[config.mk]
export PLATFORM = ihp-sg13g2
export DESIGN_NAME = rx_frame_sync_ctrl
export DESIGN_NICKNAME = d
export VERILOG_FILES = /design/src/rtl/rx_frame_sync_ctrl.sv
export SDC_FILE = /design/constraint.sdc
export NUM_CORES = 1
export LEC_CHECK = 0
export ABC_AREA = 1
export BUFFER_PORTS_ARGS = -buffer_cell sg13g2_buf_2
export CORE_MARGIN = 20
export CORE_UTILIZATION = 55
export DETAILED_ROUTE_END_ITERATION = 8
export GPL_ROUTABILITY_DRIVEN = 0
export PLACE_DENSITY = 0.76
export SLEW_MARGIN = 20
export SYNTH_ARGS = -nofsm -noshare
export SYNTH_HDL_FRONTEND = slang
export SYNTH_SLANG_ARGS = --single-unit
[constraint.sdc]
create_clock -name clk -period 1.19 [get_ports clk]
set_input_delay 0.0595 -clock clk [delete_from_list [all_inputs] [get_ports clk]]
set_output_delay 0.0595 -clock clk [all_outputs]
set_load 0.02 [all_outputs]
[src/rtl/rx_frame_sync_ctrl.sv]
// rx_frame_sync_ctrl
// Acquisition/tracking sequencer for the QPSK receiver. Restarts the receiver,
// searches for SOF, tracks SOF periodicity (lock/miss) and packs each frame's
// 2-bit symbols into bytes on an AXI-Stream-style master with tlast.
// Optional build macro: RX_FRAME_SYNC_STATS_EN adds frame_cnt / miss_total.
module rx_frame_sync_ctrl #(
   parameter int FRAME_SYMS     = 63,
   parameter int SOF_PERIOD     = 704,
   parameter int SOF_TOL        = 16,
   parameter int SEARCH_TIMEOUT = 4096,
   parameter int MAX_MISS       = 3,
   parameter int RESTART_CYCLES = 8
) (
   input  logic       clk,
   input  logic       rst_n,
   input  logic       enable,
   input  logic       sof_pulse,
   input  logic       sym_valid,
   input  logic [1:0] sym_data,
   output logic       rx_rst,
   output logic       locked,
   output logic [7:0] m_tdata,
   output logic       m_tvalid,
   output logic       m_tlast,
   input  logic       m_tready,
   output logic       overflow
`ifdef RX_FRAME_SYNC_STATS_EN
   ,
   output logic [15:0] frame_cnt,
   output logic [15:0] miss_total
`endif
);

   localparam int SC_W  = $clog2(SOF_PERIOD + SOF_TOL + 2);
   localparam int TMO_W = $clog2(SEARCH_TIMEOUT + 1);
   localparam int RC_W  = $clog2(RESTART_CYCLES + 1);
   localparam int SYM_W = $clog2(FRAME_SYMS + 1);
   localparam int MC_W  = $clog2(MAX_MISS + 1);

   // sof_cnt_q is cleared on the SOF edge itself, so it holds (cycles since SOF - 1).
   // The bounds below are shifted by one so that the window is on true SOF spacing.
   localparam logic [SC_W-1:0]  WIN_LO   = SC_W'(SOF_PERIOD - SOF_TOL - 1);
   localparam logic [SC_W-1:0]  WIN_HI   = SC_W'(SOF_PERIOD + SOF_TOL - 1);
   localparam logic [TMO_W-1:0] TMO_LAST = TMO_W'(SEARCH_TIMEOUT - 1);
   localparam logic [RC_W-1:0]  RC_LAST  = RC_W'(RESTART_CYCLES - 1);
   localparam logic [SYM_W-1:0] SYM_LAST = SYM_W'(FRAME_SYMS - 1);
   localparam logic [MC_W-1:0]  MISS_MAX = MC_W'(MAX_MISS);

   typedef enum logic [2:0] {
      ST_IDLE,
      ST_RESTART,
      ST_SEARCH,
      ST_FRAME,
      ST_GAP
   } state_t;

   state_t             state_q,   state_d;
   logic [RC_W-1:0]    rc_q,      rc_d;
   logic [TMO_W-1:0]   tmo_q,     tmo_d;
   logic [SC_W-1:0]    sof_cnt_q, sof_cnt_d;
   logic [SYM_W-1:0]   sym_cnt_q, sym_cnt_d;
   logic [MC_W-1:0]    miss_q,    miss_d;
   logic [7:0]         acc_q,     acc_d;
   logic               rx_rst_q,  rx_rst_d;
   logic               locked_q,  locked_d;
   logic               tvalid_q,  tvalid_d;
   logic [7:0]         tdata_q,   tdata_d;
   logic               tlast_q,   tlast_d;
   logic               ovf_q,     ovf_d;
`ifdef RX_FRAME_SYNC_STATS_EN
   logic [15:0]        frame_cnt_q, frame_cnt_d;
   logic [15:0]        miss_tot_q,  miss_tot_d;
`endif

   logic               miss;
   logic               frame_done;
   logic               byte_emit;
   logic               byte_last;
   logic               byte_landed;
   logic [7:0]         byte_val;
   logic [7:0]         nxt_acc;

   // Next-state logic: sequencer, SOF tracking, symbol packing and output holding register
   always_comb begin
      state_d     = state_q;
      rc_d        = rc_q;
      tmo_d       = tmo_q;
      sym_cnt_d   = sym_cnt_q;
      miss_d      = miss_q;
      acc_d       = acc_q;
      rx_rst_d    = rx_rst_q;
      locked_d    = locked_q;
      tvalid_d    = tvalid_q;
      tdata_d     = tdata_q;
      tlast_d     = tlast_q;
      ovf_d       = ovf_q;
      miss        = 1'b0;
      frame_done  = 1'b0;
      byte_emit   = 1'b0;
      byte_last   = 1'b0;
      byte_landed = 1'b0;
      byte_val    = 8'h00;
      nxt_acc     = acc_q;
`ifdef RX_FRAME_SYNC_STATS_EN
      frame_cnt_d = frame_cnt_q;
      miss_tot_d  = miss_tot_q;
`endif

      sof_cnt_d = (sof_cnt_q == '1) ? sof_cnt_q : sof_cnt_q + SC_W'(1);

      if (tvalid_q && m_tready) begin
         tvalid_d = 1'b0;
      end

      case (state_q)
         ST_IDLE: begin
            rx_rst_d = 1'b1;
            if (enable) begin
               state_d = ST_RESTART;
               rc_d    = '0;
            end
         end

         ST_RESTART: begin
            rx_rst_d = 1'b1;
            if (rc_q == RC_LAST) begin
               state_d  = ST_SEARCH;
               rx_rst_d = 1'b0;
               tmo_d    = '0;
            end else begin
               rc_d = rc_q + RC_W'(1);
            end
         end

         ST_SEARCH: begin
            if (sof_pulse) begin
               state_d   = ST_FRAME;
               sof_cnt_d = '0;
               sym_cnt_d = '0;
            end else if (tmo_q == TMO_LAST) begin
               state_d  = ST_RESTART;
               rc_d     = '0;
               rx_rst_d = 1'b1;
               locked_d = 1'b0;
               miss_d   = '0;
            end else begin
               tmo_d = tmo_q + TMO_W'(1);
            end
         end

         ST_FRAME: begin
            frame_done = sym_valid && (sym_cnt_q == SYM_LAST);
            // A symbol that completes the frame beats the SOF-window timeout
            if (!frame_done && (sof_cnt_q >= WIN_HI)) begin
               miss = 1'b1;
            end else if (sym_valid) begin
               nxt_acc = (sym_cnt_q[1:0] == 2'd0) ? 8'h00 : acc_q;
               case (sym_cnt_q[1:0])
                  2'd0:    nxt_acc[7:6] = sym_data;
                  2'd1:    nxt_acc[5:4] = sym_data;
                  2'd2:    nxt_acc[3:2] = sym_data;
                  default: nxt_acc[1:0] = sym_data;
               endcase
               acc_d     = nxt_acc;
               sym_cnt_d = sym_cnt_q + SYM_W'(1);
               if (frame_done || (sym_cnt_q[1:0] == 2'd3)) begin
                  byte_emit = 1'b1;
                  byte_val  = nxt_acc;
                  byte_last = frame_done;
               end
               if (frame_done) begin
                  state_d = ST_GAP;
               end
            end
         end

         ST_GAP: begin
            if (sof_pulse && (sof_cnt_q >= WIN_LO) && (sof_cnt_q <= WIN_HI)) begin
               state_d   = ST_FRAME;
               locked_d  = 1'b1;
               miss_d    = '0;
               sof_cnt_d = '0;
               sym_cnt_d = '0;
            end else if (sof_cnt_q > WIN_HI) begin
               miss = 1'b1;
            end
         end

         default: begin
            state_d = ST_IDLE;
         end
      endcase

      if (miss) begin
         if ((miss_q + MC_W'(1)) == MISS_MAX) begin
            state_d  = ST_RESTART;
            rc_d     = '0;
            rx_rst_d = 1'b1;
            locked_d = 1'b0;
            miss_d   = '0;
         end else begin
            state_d = ST_SEARCH;
            tmo_d   = '0;
            miss_d  = miss_q + MC_W'(1);
         end
      end

      // Single holding register: a new byte only lands if the slot is free this cycle
      if (byte_emit) begin
         if (!tvalid_q || m_tready) begin
            tvalid_d    = 1'b1;
            tdata_d     = byte_val;
            tlast_d     = byte_last;
            byte_landed = 1'b1;
         end else begin
            ovf_d = 1'b1;
         end
      end

`ifdef RX_FRAME_SYNC_STATS_EN
      if (enable && byte_landed && byte_last) begin
         frame_cnt_d = frame_cnt_q + 16'd1;
      end
      if (enable && miss && (miss_tot_q != 16'hFFFF)) begin
         miss_tot_d = miss_tot_q + 16'd1;
      end
`endif

      if (!enable) begin
         state_d   = ST_IDLE;
         rx_rst_d  = 1'b1;
         acc_d     = 8'h00;
         sym_cnt_d = '0;
         tvalid_d  = 1'b0;
         tdata_d   = 8'h00;
         tlast_d   = 1'b0;
         locked_d  = 1'b0;
         miss_d    = '0;
         ovf_d     = 1'b0;
      end
   end

   // State and output registers; async reset puts the receiver into restart
   always_ff @(posedge clk or negedge rst_n) begin
      if (!rst_n) begin
         state_q     <= ST_IDLE;
         rc_q        <= '0;
         tmo_q       <= '0;
         sof_cnt_q   <= '0;
         sym_cnt_q   <= '0;
         miss_q      <= '0;
         acc_q       <= 8'h00;
         rx_rst_q    <= 1'b1;
         locked_q    <= 1'b0;
         tvalid_q    <= 1'b0;
         tdata_q     <= 8'h00;
         tlast_q     <= 1'b0;
         ovf_q       <= 1'b0;
`ifdef RX_FRAME_SYNC_STATS_EN
         frame_cnt_q <= 16'h0000;
         miss_tot_q  <= 16'h0000;
`endif
      end else begin
         state_q     <= state_d;
         rc_q        <= rc_d;
         tmo_q       <= tmo_d;
         sof_cnt_q   <= sof_cnt_d;
         sym_cnt_q   <= sym_cnt_d;
         miss_q      <= miss_d;
         acc_q       <= acc_d;
         rx_rst_q    <= rx_rst_d;
         locked_q    <= locked_d;
         tvalid_q    <= tvalid_d;
         tdata_q     <= tdata_d;
         tlast_q     <= tlast_d;
         ovf_q       <= ovf_d;
`ifdef RX_FRAME_SYNC_STATS_EN
         frame_cnt_q <= frame_cnt_d;
         miss_tot_q  <= miss_tot_d;
`endif
      end
   end

   assign rx_rst   = rx_rst_q;
   assign locked   = locked_q;
   assign m_tdata  = tdata_q;
   assign m_tvalid = tvalid_q;
   assign m_tlast  = tlast_q;
   assign overflow = ovf_q;
`ifdef RX_FRAME_SYNC_STATS_EN
   assign frame_cnt  = frame_cnt_q;
   assign miss_total = miss_tot_q;
`endif

endmodule

==> results of run 1 <==
synthesized netlist by cell type, types with 2 or more instances:
cell type,instances
nand2_1,75
inv_1,63
dfrbpq_1,59
nor2_1,46
a21oi_1,43
o21ai_1,23
nor3_1,20
nand3_1,16
nand2b_1,14
nand2_2,12
nor2_2,12
a22oi_1,11
mux2_1,6
nand4_1,6
xnor2_1,6
nor2b_1,4
nor3_2,4
inv_2,3
a21oi_2,2
buf_1,2
buf_2,2
inv_4,2
registers in the layout (all words and copies together), names as in the netlist, 2 cells and up:
signal / cells
sof_cnt_q: 10
rc_q: 4
miss_q: 2
m_tdata: 8
state_q: 3
acc_q: 8
sym_cnt_q: 6
tmo_q: 13
layout make-up:
cell class	instances	area, µm²	share of cell area (%)
multi-input cells	306	2980	39.0
flip-flops and latches	59	2910	38.1
repair buffers	102	929	12.2
inverters	68	401	5.25
clock buffers	17	392	5.13
clock inverters	5	27.2	0.356
worst reg2reg max path, stage by stage (launching register included):
cell and delay (ns):
dfrbpq_1 0.22, inv_1 0.09, a21oi_2 0.10, nand2_2 0.08, nor3_2 0.16, buf_1 0.11, nor3_1 0.04, nand2_2 0.06
nand3_1 0.14, nand2_1 0.07, nand2_1 0.05
kinds of logic after synthesis:
logic type             Yosys count  share of synthesized area [%]
buffers and inverters           74                           7.46
AO/OA/AOI/OAI                   81                           12.6
XOR/XNOR                         7                           1.66
AND/OR/NAND/NOR                212                           29.3
flip-flops                      59                           47.2
multiplexers                     6                           1.78
layout by cell type (no fill, tap or decap):
cell type,n
inv_2,8
nand3_1,16
inv_1,62
nand2b_1,13
dfrbpq_2,13
a21oi_2,11
inv_4,3
a221oi_1,1
a22oi_1,11
nor2_1,37
nor4_1,1
o21ai_1,23
buf_4,3
mux2_1,6
nor3_1,15
buf_8,21
nand4_1,6
buf_1,60
xor2_1,1
nor3_2,9
buf_2,31
xnor2_1,6
nor2b_2,2
dfrbpq_1,46
and2_1,1
a21o_1,1
nor2b_1,3
nand2_1,55
dlygate4sd3_1,4
nand2_2,32
nand2b_2,1
nor2_2,21
a21oi_1,34
worst paths after layout:
kind                                         from                endpoint  slack, ns
max reg2reg                sof_cnt_q[8]$_DFF_PN0_   miss_q[1]$_DFFE_PN0P_      -0.05
max in group asynchronous                   rst_n      m_tvalid$_DFF_PN0_       0.48
max                        sof_cnt_q[8]$_DFF_PN0_   miss_q[1]$_DFFE_PN0P_      -0.05
min                                   sym_data[0]  m_tdata[2]$_DFFE_PN0P_       0.06
min reg2reg                m_tdata[2]$_DFFE_PN0P_  m_tdata[2]$_DFFE_PN0P_       0.29
min in group asynchronous                   rst_n  sof_cnt_q[3]$_DFF_PN0_       0.34
metrics by stage:
stage	std cells	total power, W
6_report	557	0.00616
5_1_grt	557	0.00642
4_1_cts	542	0.00602
3_5_place_dp	512	0.00438
3_3_place_gp	512	0.00436
2_1_floorplan	439	0.00396
report_power, final:
group / internal [W] / switching, W
sequential: 0.00307 / 0.000135
clock: 0.00102 / 0.000583
combinational: 0.000542 / 0.000808
total: 0.00464 / 0.00153
routing by layer:
metal   vias up  track usage, %  wire length (µm)
Metal3      104            11.2              4720
Metal4        0           0.109               543
Metal5        -               0                 0
Metal2     1444            17.9              6280
Metal1     1711               -                 -
timing repair:
action,CTS,global route
hold endpoints to repair,9,0
pin swaps,3,17
setup buffers,4,15
endpoints found under the setup margin,28,50
hold buffers,4,0
resized for setup,6,70
==> results by group, run 1 <==
GRT
  • Largest net degree at the start of global routing: 17
  • Initial antenna violation count: 0
  • First-pass GRT wire length: between 15000 and 20000 µm
  • Congestion Overflow GR: 0
  • Vias in the first global route: ~3200
  • Gr usage total: under 10%

Route
  • DRC viols: 0
  • DRT Pass-1 Iters: 4
  • Drt wl/cell: about 21 µm
  • Vias/cell: slightly below 6
  • Initial DRC count: 166
  • Antenna Nets Post-Route: 0
  • Routed wire length: roughly 12000 µm
  • Via count: 3259

Logic synthesis
  • Count of different cell masters after synthesis: 30
  • Synth Instances: ~440
  • Top_reg_cell synth: dfrbpq_1
  • Post-Syn Nets: 447
  • Share of the synthesized area in the top cell type: 47.2%
  • Synth area leaders: dfrbpq_1 47%, nand2_1 8.9%, a21oi_1 6.4%
  • Syn_area_per_cell: ~14 µm²
  • Synth Cell Area: between 6000 and 7000 µm²
  • Synth warn: 1
  • Register bit total from synthesis: between 50 and 60
  • Seq/Total Area, Yosys: roughly 47%
  • Cell taking the most area after synthesis: dfrbpq_1

Worst setup path
  • CP Capture Type: flop
  • Critical path's top delay family: simple AND/OR/NAND/NOR gates
  • Critical Path Start Type: flop
  • Crit Path Category: reg2reg
  • Critical path required time: between 1 and 1.5 ns
  • Cell-by-cell trace of the critical path: inv_1 > a21oi_2 > nand2_2 > nor3_2 > buf_1 > nor3_1 > nand2_2 > nand3_1 > nand2_1 > nand2_1
  • CP Max Fanout: 4
  • CP bufs+invs: 2
  • WP data arrival: ~1.5 ns
  • Critical Path Max Stage Delay: around 0.22 ns
  • R2R cell count: 10
  • Worst path slowest cell: dfrbpq_1
  • Worst path depth: 10

Layout
  • Final Cell Area: around 7600 µm²
  • Share of layout cells above drive strength 1: around 28%
  • Area growth, synth to finish: 24.7%
  • Nets: roughly 560
  • Utilization after layout: 71.2%
  • Ant. Diodes: 0
  • Fillers: about 490

Floorplanning
  • Die W: between 100 and 150 µm
  • Site Rows: 27
  • Total die area: roughly 21000 µm²
  • Initial core utilization: roughly 57%
  • Core area: around 11000 µm²
  • Tap Cells: 0
  • Die Height: roughly 150 µm
  • # IOs: 21

STA
  • RSZ-0062 raised after global routing: true
  • Hold_ws: about 0.06 ns
  • Final Cycle Share: 104%
  • Setup Skew: 0.00892 ns
  • Post-layout min period: 1.24 ns
  • Count of final setup violators: 16
  • Max-slew violation count: 0
  • Fin. Hold Viols: 0
  • Top achievable clock speed: between 0.8 and 0.9 GHz
  • Slew headroom: about nine tenths
  • Slew @ Worst Pin: 0.237 ns
  • Setup TNS: -0.518 ns
  • Max-fanout violation count: 1
  • Setup WS post-layout: -0.0495 ns

Pwr
  • Pwr Density: slightly above 800 nW/µm²
  • Max IR drop VDD: roughly 0.015 V
  • Leak: 244 nW

Clock tree
  • TritonCTS buffer count: 17
  • CTS tree: done
  • H-tree lvl count: 4
  • Clock slew at reported path FFs: around 0.030 ns
  • Clock Path Buffers: 2
  • Sink Count: 59
  • CTS root buffer: buf_4
  • Clock insertion delay at the later pin of the skew report: between 0.3 and 0.4 ns

Placement
  • Dpl hpwl: 8150 µm
  • Pre-CTS setup slack: -0.0656 ns
  • Post-placement cell area: ~6700 µm²
  • IO Port Bufs: 20

Hold path
  • Hold Crit Depth: 5
  • HP Class: in2reg

Flow run
  • # Max-Cap Violations: 0

Outcome
  • Status: finished, violations left
  • Violated checks: fanout limit, setup timing
Power figures use the tool's default switching activity.
==> run 2: changes to the inputs <==
- ABC_AREA: 1 -> 0
- SKIP_LAST_GASP: not set -> 1
==> results by group, run 2 <==
Outcome
  • Status: finished, violations left
  • Violated checks: fanout limit, setup timing

Clock tree
  • Clock Path Buffers: 2
  • CTS root buffer: buf_4
  • H-tree lvl count: 4
  • CTS tree: done
  • Clock insertion delay at the later pin of the skew report: ~0.34 ns
  • Clock slew at reported path FFs: about 0.030 ns
  • TritonCTS buffer count: 17
  • Sink Count: 59

Route
  • DRT Pass-1 Iters: 4
  • Via count: between 3000 and 4000
  • Routed wire length: 14300 µm
  • Initial DRC count: about 290
  • DRC viols: 0
  • Drt wl/cell: between 20 and 25 µm
  • Vias/cell: between 6 and 7
  • Antenna Nets Post-Route: 0

STA
  • Setup TNS: -4.01 ns
  • Slew headroom: about 90%
  • Final Cycle Share: 114%
  • Max-fanout violation count: 1
  • Hold_ws: 0.0299 ns
  • Fin. Hold Viols: 0
  • Setup WS post-layout: -0.171 ns
  • Count of final setup violators: 55
  • RSZ-0062 raised after global routing: true
  • Post-layout min period: about 1.4 ns
  • Max-slew violation count: 0
  • Top achievable clock speed: between 0.7 and 0.8 GHz
  • Slew @ Worst Pin: between 0.2 and 0.3 ns
  • Setup Skew: between 0.005 and 0.006 ns

Layout
  • Fillers: 409
  • Largest register FFs: 13
  • Final Cell Area: roughly 8500 µm²
  • Nets: 599
  • Most frequent cells in the layout: 133 x buf_1, 48 x dfrbpq_1, 43 x a21oi_1
  • Most common cell after layout, fill and taps aside: buf_1
  • Area growth, synth to finish: 36.1%
  • Ant. Diodes: 0
  • Utilization after layout: between 70 and 80%
  • Area of the multi-input gates: between 3000 and 4000 µm²
  • FF/Latch Area: 2910 µm²
  • Top reg by flops: tmo_q
  • Biggest registers after layout: tmo_q: 13 flops, sof_cnt_q: 10 flops
  • Share of layout cells above drive strength 1: between 20 and 30%

GRT
  • Gr usage total: about 8.5%
  • First-pass GRT wire length: 20900 µm
  • Congestion Overflow GR: 0
  • Vias in the first global route: roughly 3500
  • Initial antenna violation count: 0
  • Largest net degree at the start of global routing: 17

Pwr
  • Leak: 218 nW
  • Max IR drop VDD: just under 0.009 V
  • Pwr Density: just under 800 nW/µm²

Worst setup path
  • RR Startpoint: sym_cnt_q[2]$_DFFE_PN0P_
  • Critical path required time: about 1.4 ns
  • Cell-by-cell trace of the critical path: nand4_1 > or3_2 > buf_1 > a221oi_1 > a21oi_2 > buf_1 > a21oi_2
  • Worst path depth: 7
  • FF-to-FF setup slack: -0.17 ns
  • CP bufs+invs: 2
  • Worst flop-to-flop path endpoint: m_tlast$_DFFE_PN0P_
  • CP Max Fanout: 6
  • R2R cell count: 7
  • Worst path slowest cell: a221oi_1
  • Critical Path End: m_tlast$_DFFE_PN0P_
  • CP Launch Point: sym_cnt_q[2]$_DFFE_PN0P_
  • CP Capture Type: flop
  • Critical Path Start Type: flop
  • Critical Path Max Stage Delay: about 0.25 ns
  • Critical path's top delay family: compound AO/OA/AOI/OAI gates
  • Crit Path Category: reg2reg
  • WP data arrival: ~1.6 ns

Logic synthesis
  • Post-Syn Nets: around 420
  • Top_reg_cell synth: dfrbpq_1
  • Synth area leaders: dfrbpq_1 47%, a21oi_1 8.8%, nor3_1 4.7%
  • Seq/Total Area, Yosys: 46.5%
  • Most instantiated cells after synthesis: 60 x a21oi_1, 59 x dfrbpq_1, 36 x nand2_1
  • Syn_area_per_cell: around 15 µm²
  • Cell taking the most area after synthesis: dfrbpq_1
  • Synth Cell Area: 6210 µm²
  • Register bit total from synthesis: 59
  • Share of the synthesized area in the top cell type: 46.5%
  • Synth warn: 1
  • Count of different cell masters after synthesis: 36
  • Count leader, synth: a21oi_1
  • Synth Instances: a little over 400

Hold path
  • Hold Crit Depth: 3
  • HP Class: in2reg
  • HP Start: sym_data[0]

Floorplanning
  • Initial core utilization: a little under three fifths
  • Total die area: ~21000 µm²
  • Tap Cells: 0
  • Die W: around 150 µm
  • Die Height: between 100 and 150 µm
  • Site Rows: 27
  • # IOs: 21
  • Core area: ~11000 µm²

Placement
  • IO Port Bufs: 20
  • Dpl hpwl: approximately 9500 µm
  • Post-placement cell area: ~7200 µm²

Flow run
  • # Max-Cap Violations: 0
==> run 2: changes by cell type after synthesis, moves of 9 or more <==
cell and delta:
inv_1 -47, nand2_1 -39, and2_1 +24, a21oi_1 +17
buf_1 +12, nor2_2 -12, nor3_1 +12, nor2_1 -11
nand2_2 -10, a21o_1 +9
==> run 2: logic make-up (layout without fill, tap and decap cells) <==
logic type | count (synthesis) | in the layout | share of synthesized area, %
XOR/XNOR | 3 | 3 | 0.701
multiplexers | 9 | 9 | 2.63
flip-flops | 59 | 59 | 46.5
AO/OA/AOI/OAI | 107 | 107 | 17.0
AND/OR/NAND/NOR | 196 | 196 | 28.6
buffers and inverters | 36 | 229 | 4.53
==> run 2: area by class of cell <==
class,instances,share of cell area [%]
clock buffer,26,5.41
clock inverter,5,0.322
inverter,17,1.12
multi-input combinational,315,39.4
sequential,59,34.4
timing repair buffer,181,19.4
==> run 2: report_power, final <==
| part | switching [W] | internal, W | total, W |
|---|---|---|---|
| logic | 0.000918 | 0.000767 | 0.00169 |
| clock network | 0.000638 | 0.00111 | 0.00175 |
| registers | 0.000145 | 0.00310 | 0.00325 |
==> run 2: how the worst min path moves through the flow <==
stage	slack, ns	endpoint
finish	0.03	acc_q[6]$_DFFE_PN0P_
global route	0.009	acc_q[6]$_DFFE_PN0P_
CTS	0.02	acc_q[6]$_DFFE_PN0P_
detailed placement	0.27	sof_cnt_q[8]$_DFF_PN0_
global placement	0.26	sof_cnt_q[8]$_DFF_PN0_
floorplan	0.16	acc_q[0]$_DFFE_PN0P_
==> run 2: what timing repair did <==
| item | in CTS | in global routing |
|---|---|---|
| setup endpoints to repair | 49 | 59 |
| hold buffers | 4 | 0 |
| pin swaps | 33 | 35 |
| endpoints found under the hold margin | 8 | 0 |
| setup buffers | 24 | 20 |
| gates resized for setup | 39 | 51 |
==> run 2: per-stage QoR <==
| step | std cells | total power (W) | setup slack [ns] |
|---|---|---|---|
| after global placement | 532 | 0.00459 | -0.0432 |
| final | 603 | 0.00668 | -0.171 |
| after floorplan | 410 | 0.00411 | -0.0992 |
| after CTS | 585 | 0.00648 | -0.117 |
| after detailed placement | 532 | 0.00465 | -0.0967 |
| after global routing | 603 | 0.00694 | -0.247 |
==> run 2: worst min-delay path: stages <==
cell    delay [ns]
buf_2         0.07
mux2_1        0.12
and2_1        0.08
==> run 2: per-layer routing <==
metal	wire length [µm]	GRT usage [%]
Metal2	7710	23.0
Metal3	5260	12.1
Metal4	1220	0.237
Metal5	80	0
==> run 3: changes to the inputs <==
- ABC_AREA: 0 -> not set
- BUFFER_PORTS_ARGS: -buffer_cell sg13g2_buf_2 -> -buffer_cell sg13g2_buf_4
- CELL_PAD_IN_SITES_DETAIL_PLACEMENT: not set -> 1
- CELL_PAD_IN_SITES_GLOBAL_PLACEMENT: not set -> 1
- CORE_UTILIZATION: 55 -> 44
==> results by group, run 3 (synthesis results as in run 2) <==
Flow run
  • # Max-Cap Violations: 0

Route
  • WL Metal2: about 10000 µm
  • Vias/cell: about 6.3
  • DRC viols: 0
  • Metal4 wire length: between 1000 and 1500 µm
  • Via count: between 3000 and 4000
  • Metal3 wire len: between 6000 and 7000 µm
  • Antenna Nets Post-Route: 0
  • Drt wl/cell: around 29 µm
  • Initial DRC count: ~270
  • Routed wire length: about 18000 µm
  • DRT Pass-1 Iters: 4

STA
  • Post-layout min period: 1.45 ns
  • Fin. Hold Viols: 0
  • Count of final setup violators: 56
  • Slew headroom: between 80% and 90%
  • Max-slew violation count: 0
  • Setup Skew: roughly 0.007 ns
  • Setup TNS: -7.04 ns
  • Slew @ Worst Pin: 0.275 ns
  • Top achievable clock speed: 0.689 GHz
  • RSZ-0062 raised after global routing: true
  • Hold_ws: around 0.015 ns
  • Max-fanout violation count: 1
  • Final Cycle Share: 122%
  • Setup WS post-layout: -0.262 ns

Layout
  • Most common cell after layout, fill and taps aside: buf_1
  • Fillers: a little under 1000
  • Top reg by flops: tmo_q
  • Biggest registers after layout: tmo_q: 13 flops, sof_cnt_q: 10 flops
  • Share of layout cells above drive strength 1: 22.0%
  • Largest register FFs: 13
  • Ant. Diodes: 0
  • Nets: around 610
  • Utilization after layout: between 60% and 70%
  • Area growth, synth to finish: 37.1%
  • Final Cell Area: around 8500 µm²
  • Most frequent cells in the layout: 149 x buf_1, 50 x dfrbpq_1, 43 x a21oi_1

Clock tree
  • CTS tree: done
  • Clock slew at reported path FFs: ~0.040 ns
  • H-tree lvl count: 4
  • Sink Count: ~60
  • Clock insertion delay at the later pin of the skew report: roughly 0.34 ns
  • TritonCTS buffer count: 17
  • Clock Path Buffers: 2
  • CTS root buffer: buf_4

Floorplanning
  • # IOs: 21
  • Total die area: between 20000 and 30000 µm²
  • Tap Cells: 0
  • Core area: roughly 13000 µm²
  • Initial core utilization: between 40% and 50%
  • Die W: 159 µm
  • Die Height: approximately 160 µm
  • Site Rows: 30

Pwr
  • Sw frac: 26.7%
  • Clk network pwr share: between 20% and 30%
  • Comb power frac: roughly a quarter
  • Switch Pwr: 0.00182 W
  • Pwr Density: between 800 and 900 nW/µm²
  • Max IR drop VDD: 0.0113 V
  • Share of power burned in registers: between 40% and 50%
  • Leak: 280 nW
  • Pint: around 0.005 W

Worst setup path
  • Critical path required time: approximately 1.4 ns
  • Critical Path Start Type: flop
  • CP Capture Type: flop
  • CP Max Fanout: 5
  • Cell-by-cell trace of the critical path: nand2b_2 > nor2_2 > nand4_1 > a22oi_1 > buf_2 > nand2b_1 > a21oi_1
  • WP data arrival: about 1.7 ns
  • CP bufs+invs: 1
  • Crit Path Category: reg2reg
  • Worst path slowest cell: a22oi_1
  • RR Startpoint: state_q[2]$_DFFE_PN0P_
  • Critical Path Max Stage Delay: 0.28 ns
  • Critical path's top delay family: simple AND/OR/NAND/NOR gates
  • CP Launch Point: state_q[2]$_DFFE_PN0P_

GRT
  • Vias in the first global route: roughly 3700
  • First-pass GRT wire length: 24000 µm
  • Gr usage total: about 8%
  • Largest net degree at the start of global routing: 17
  • Initial antenna violation count: 0
  • Congestion Overflow GR: 0

Hold path
  • HP Class: in2reg
  • HP Start: m_tready

Outcome
  • Status: finished, violations left
  • Violated checks: fanout limit, setup timing

Placement
  • Pre-CTS setup slack: -0.106 ns
  • Dpl hpwl: around 11000 µm
  • IO Port Bufs: 20
  • Post-placement cell area: between 7000 and 8000 µm²
==> run 3: cell count changes in the layout (fill, tap and decap cells not counted), moves of 5 or more <==
cell | previous run | this run
nor3_2 | 15 | 10
buf_2 | 35 | 23
nor3_1 | 20 | 25
buf_1 | 133 | 149
buf_4 | 11 | 23
==> run 3: cell type report <==
cell class	count	area, µm²	area share (%)
multi-input cells	315	3280	38.5
clock buffers	27	464	5.45
clock inverters	5	27.2	0.319
flip-flops and latches	59	2910	34.1
inverters	17	94.3	1.11
repair buffers	194	1740	20.5
==> run 3: worst min-delay path: stages <==
cell and delay (ns):
buf_4 0.07, nor2b_1 0.08, nor2_1 0.07, nor2_1 0.04
==> run 3: repair_timing <==
action / CTS / global route
resized for setup: 45 / 23
endpoints found under the hold margin: 7 / 0
pin swaps: 32 / 23
setup buffers: 21 / 21
setup endpoints to repair: 55 / 59
gates cloned: 0 / 0
hold buffers: 4 / 0
==> run 3: final timing paths <==
| kind | cells past startpoint | endpoint | slack [ns] |
|---|---|---|---|
| worst max-delay path | 7 | tmo_q[12]$_DFF_PN0_ | -0.26 |
| worst min-delay path | 4 | m_tvalid$_DFF_PN0_ | 0.01 |
| worst max register to register | 7 | tmo_q[12]$_DFF_PN0_ | -0.26 |
| worst min register to register | 2 | acc_q[3]$_DFFE_PN0P_ | 0.30 |
| max in group asynchronous | 4 | miss_q[0]$_DFFE_PN0P_ | 0.43 |
| min in group asynchronous | 2 | sof_cnt_q[4]$_DFF_PN0_ | 0.33 |
==> run 3: per-layer routing <==
layer	global-route usage, %	share of wire, %	vias up
Metal4	0.250	7.8	5
Metal2	22.1	56	1848
Metal3	11.7	36	172
Metal1	-	-	1890
Metal5	0	0.28	-
==> run 3: per-stage QoR <==
step / instances / power (W)
CTS: 598 / 0.00662
finish: 617 / 0.00682
detailed placement: 542 / 0.00470
global route: 617 / 0.00713
floorplan: 410 / 0.00411
global placement: 542 / 0.00462
==> run 3: power by group through the flow <==
stage | combinational (W) | sequential, W | clock (W)
after floorplan | 0.000876 | 0.00324 | 0
after global placement | 0.00139 | 0.00323 | 0
after detailed placement | 0.00146 | 0.00324 | 0
after CTS | 0.00161 | 0.00323 | 0.00178
after global routing | 0.00195 | 0.00327 | 0.00191
final | 0.00179 | 0.00325 | 0.00178
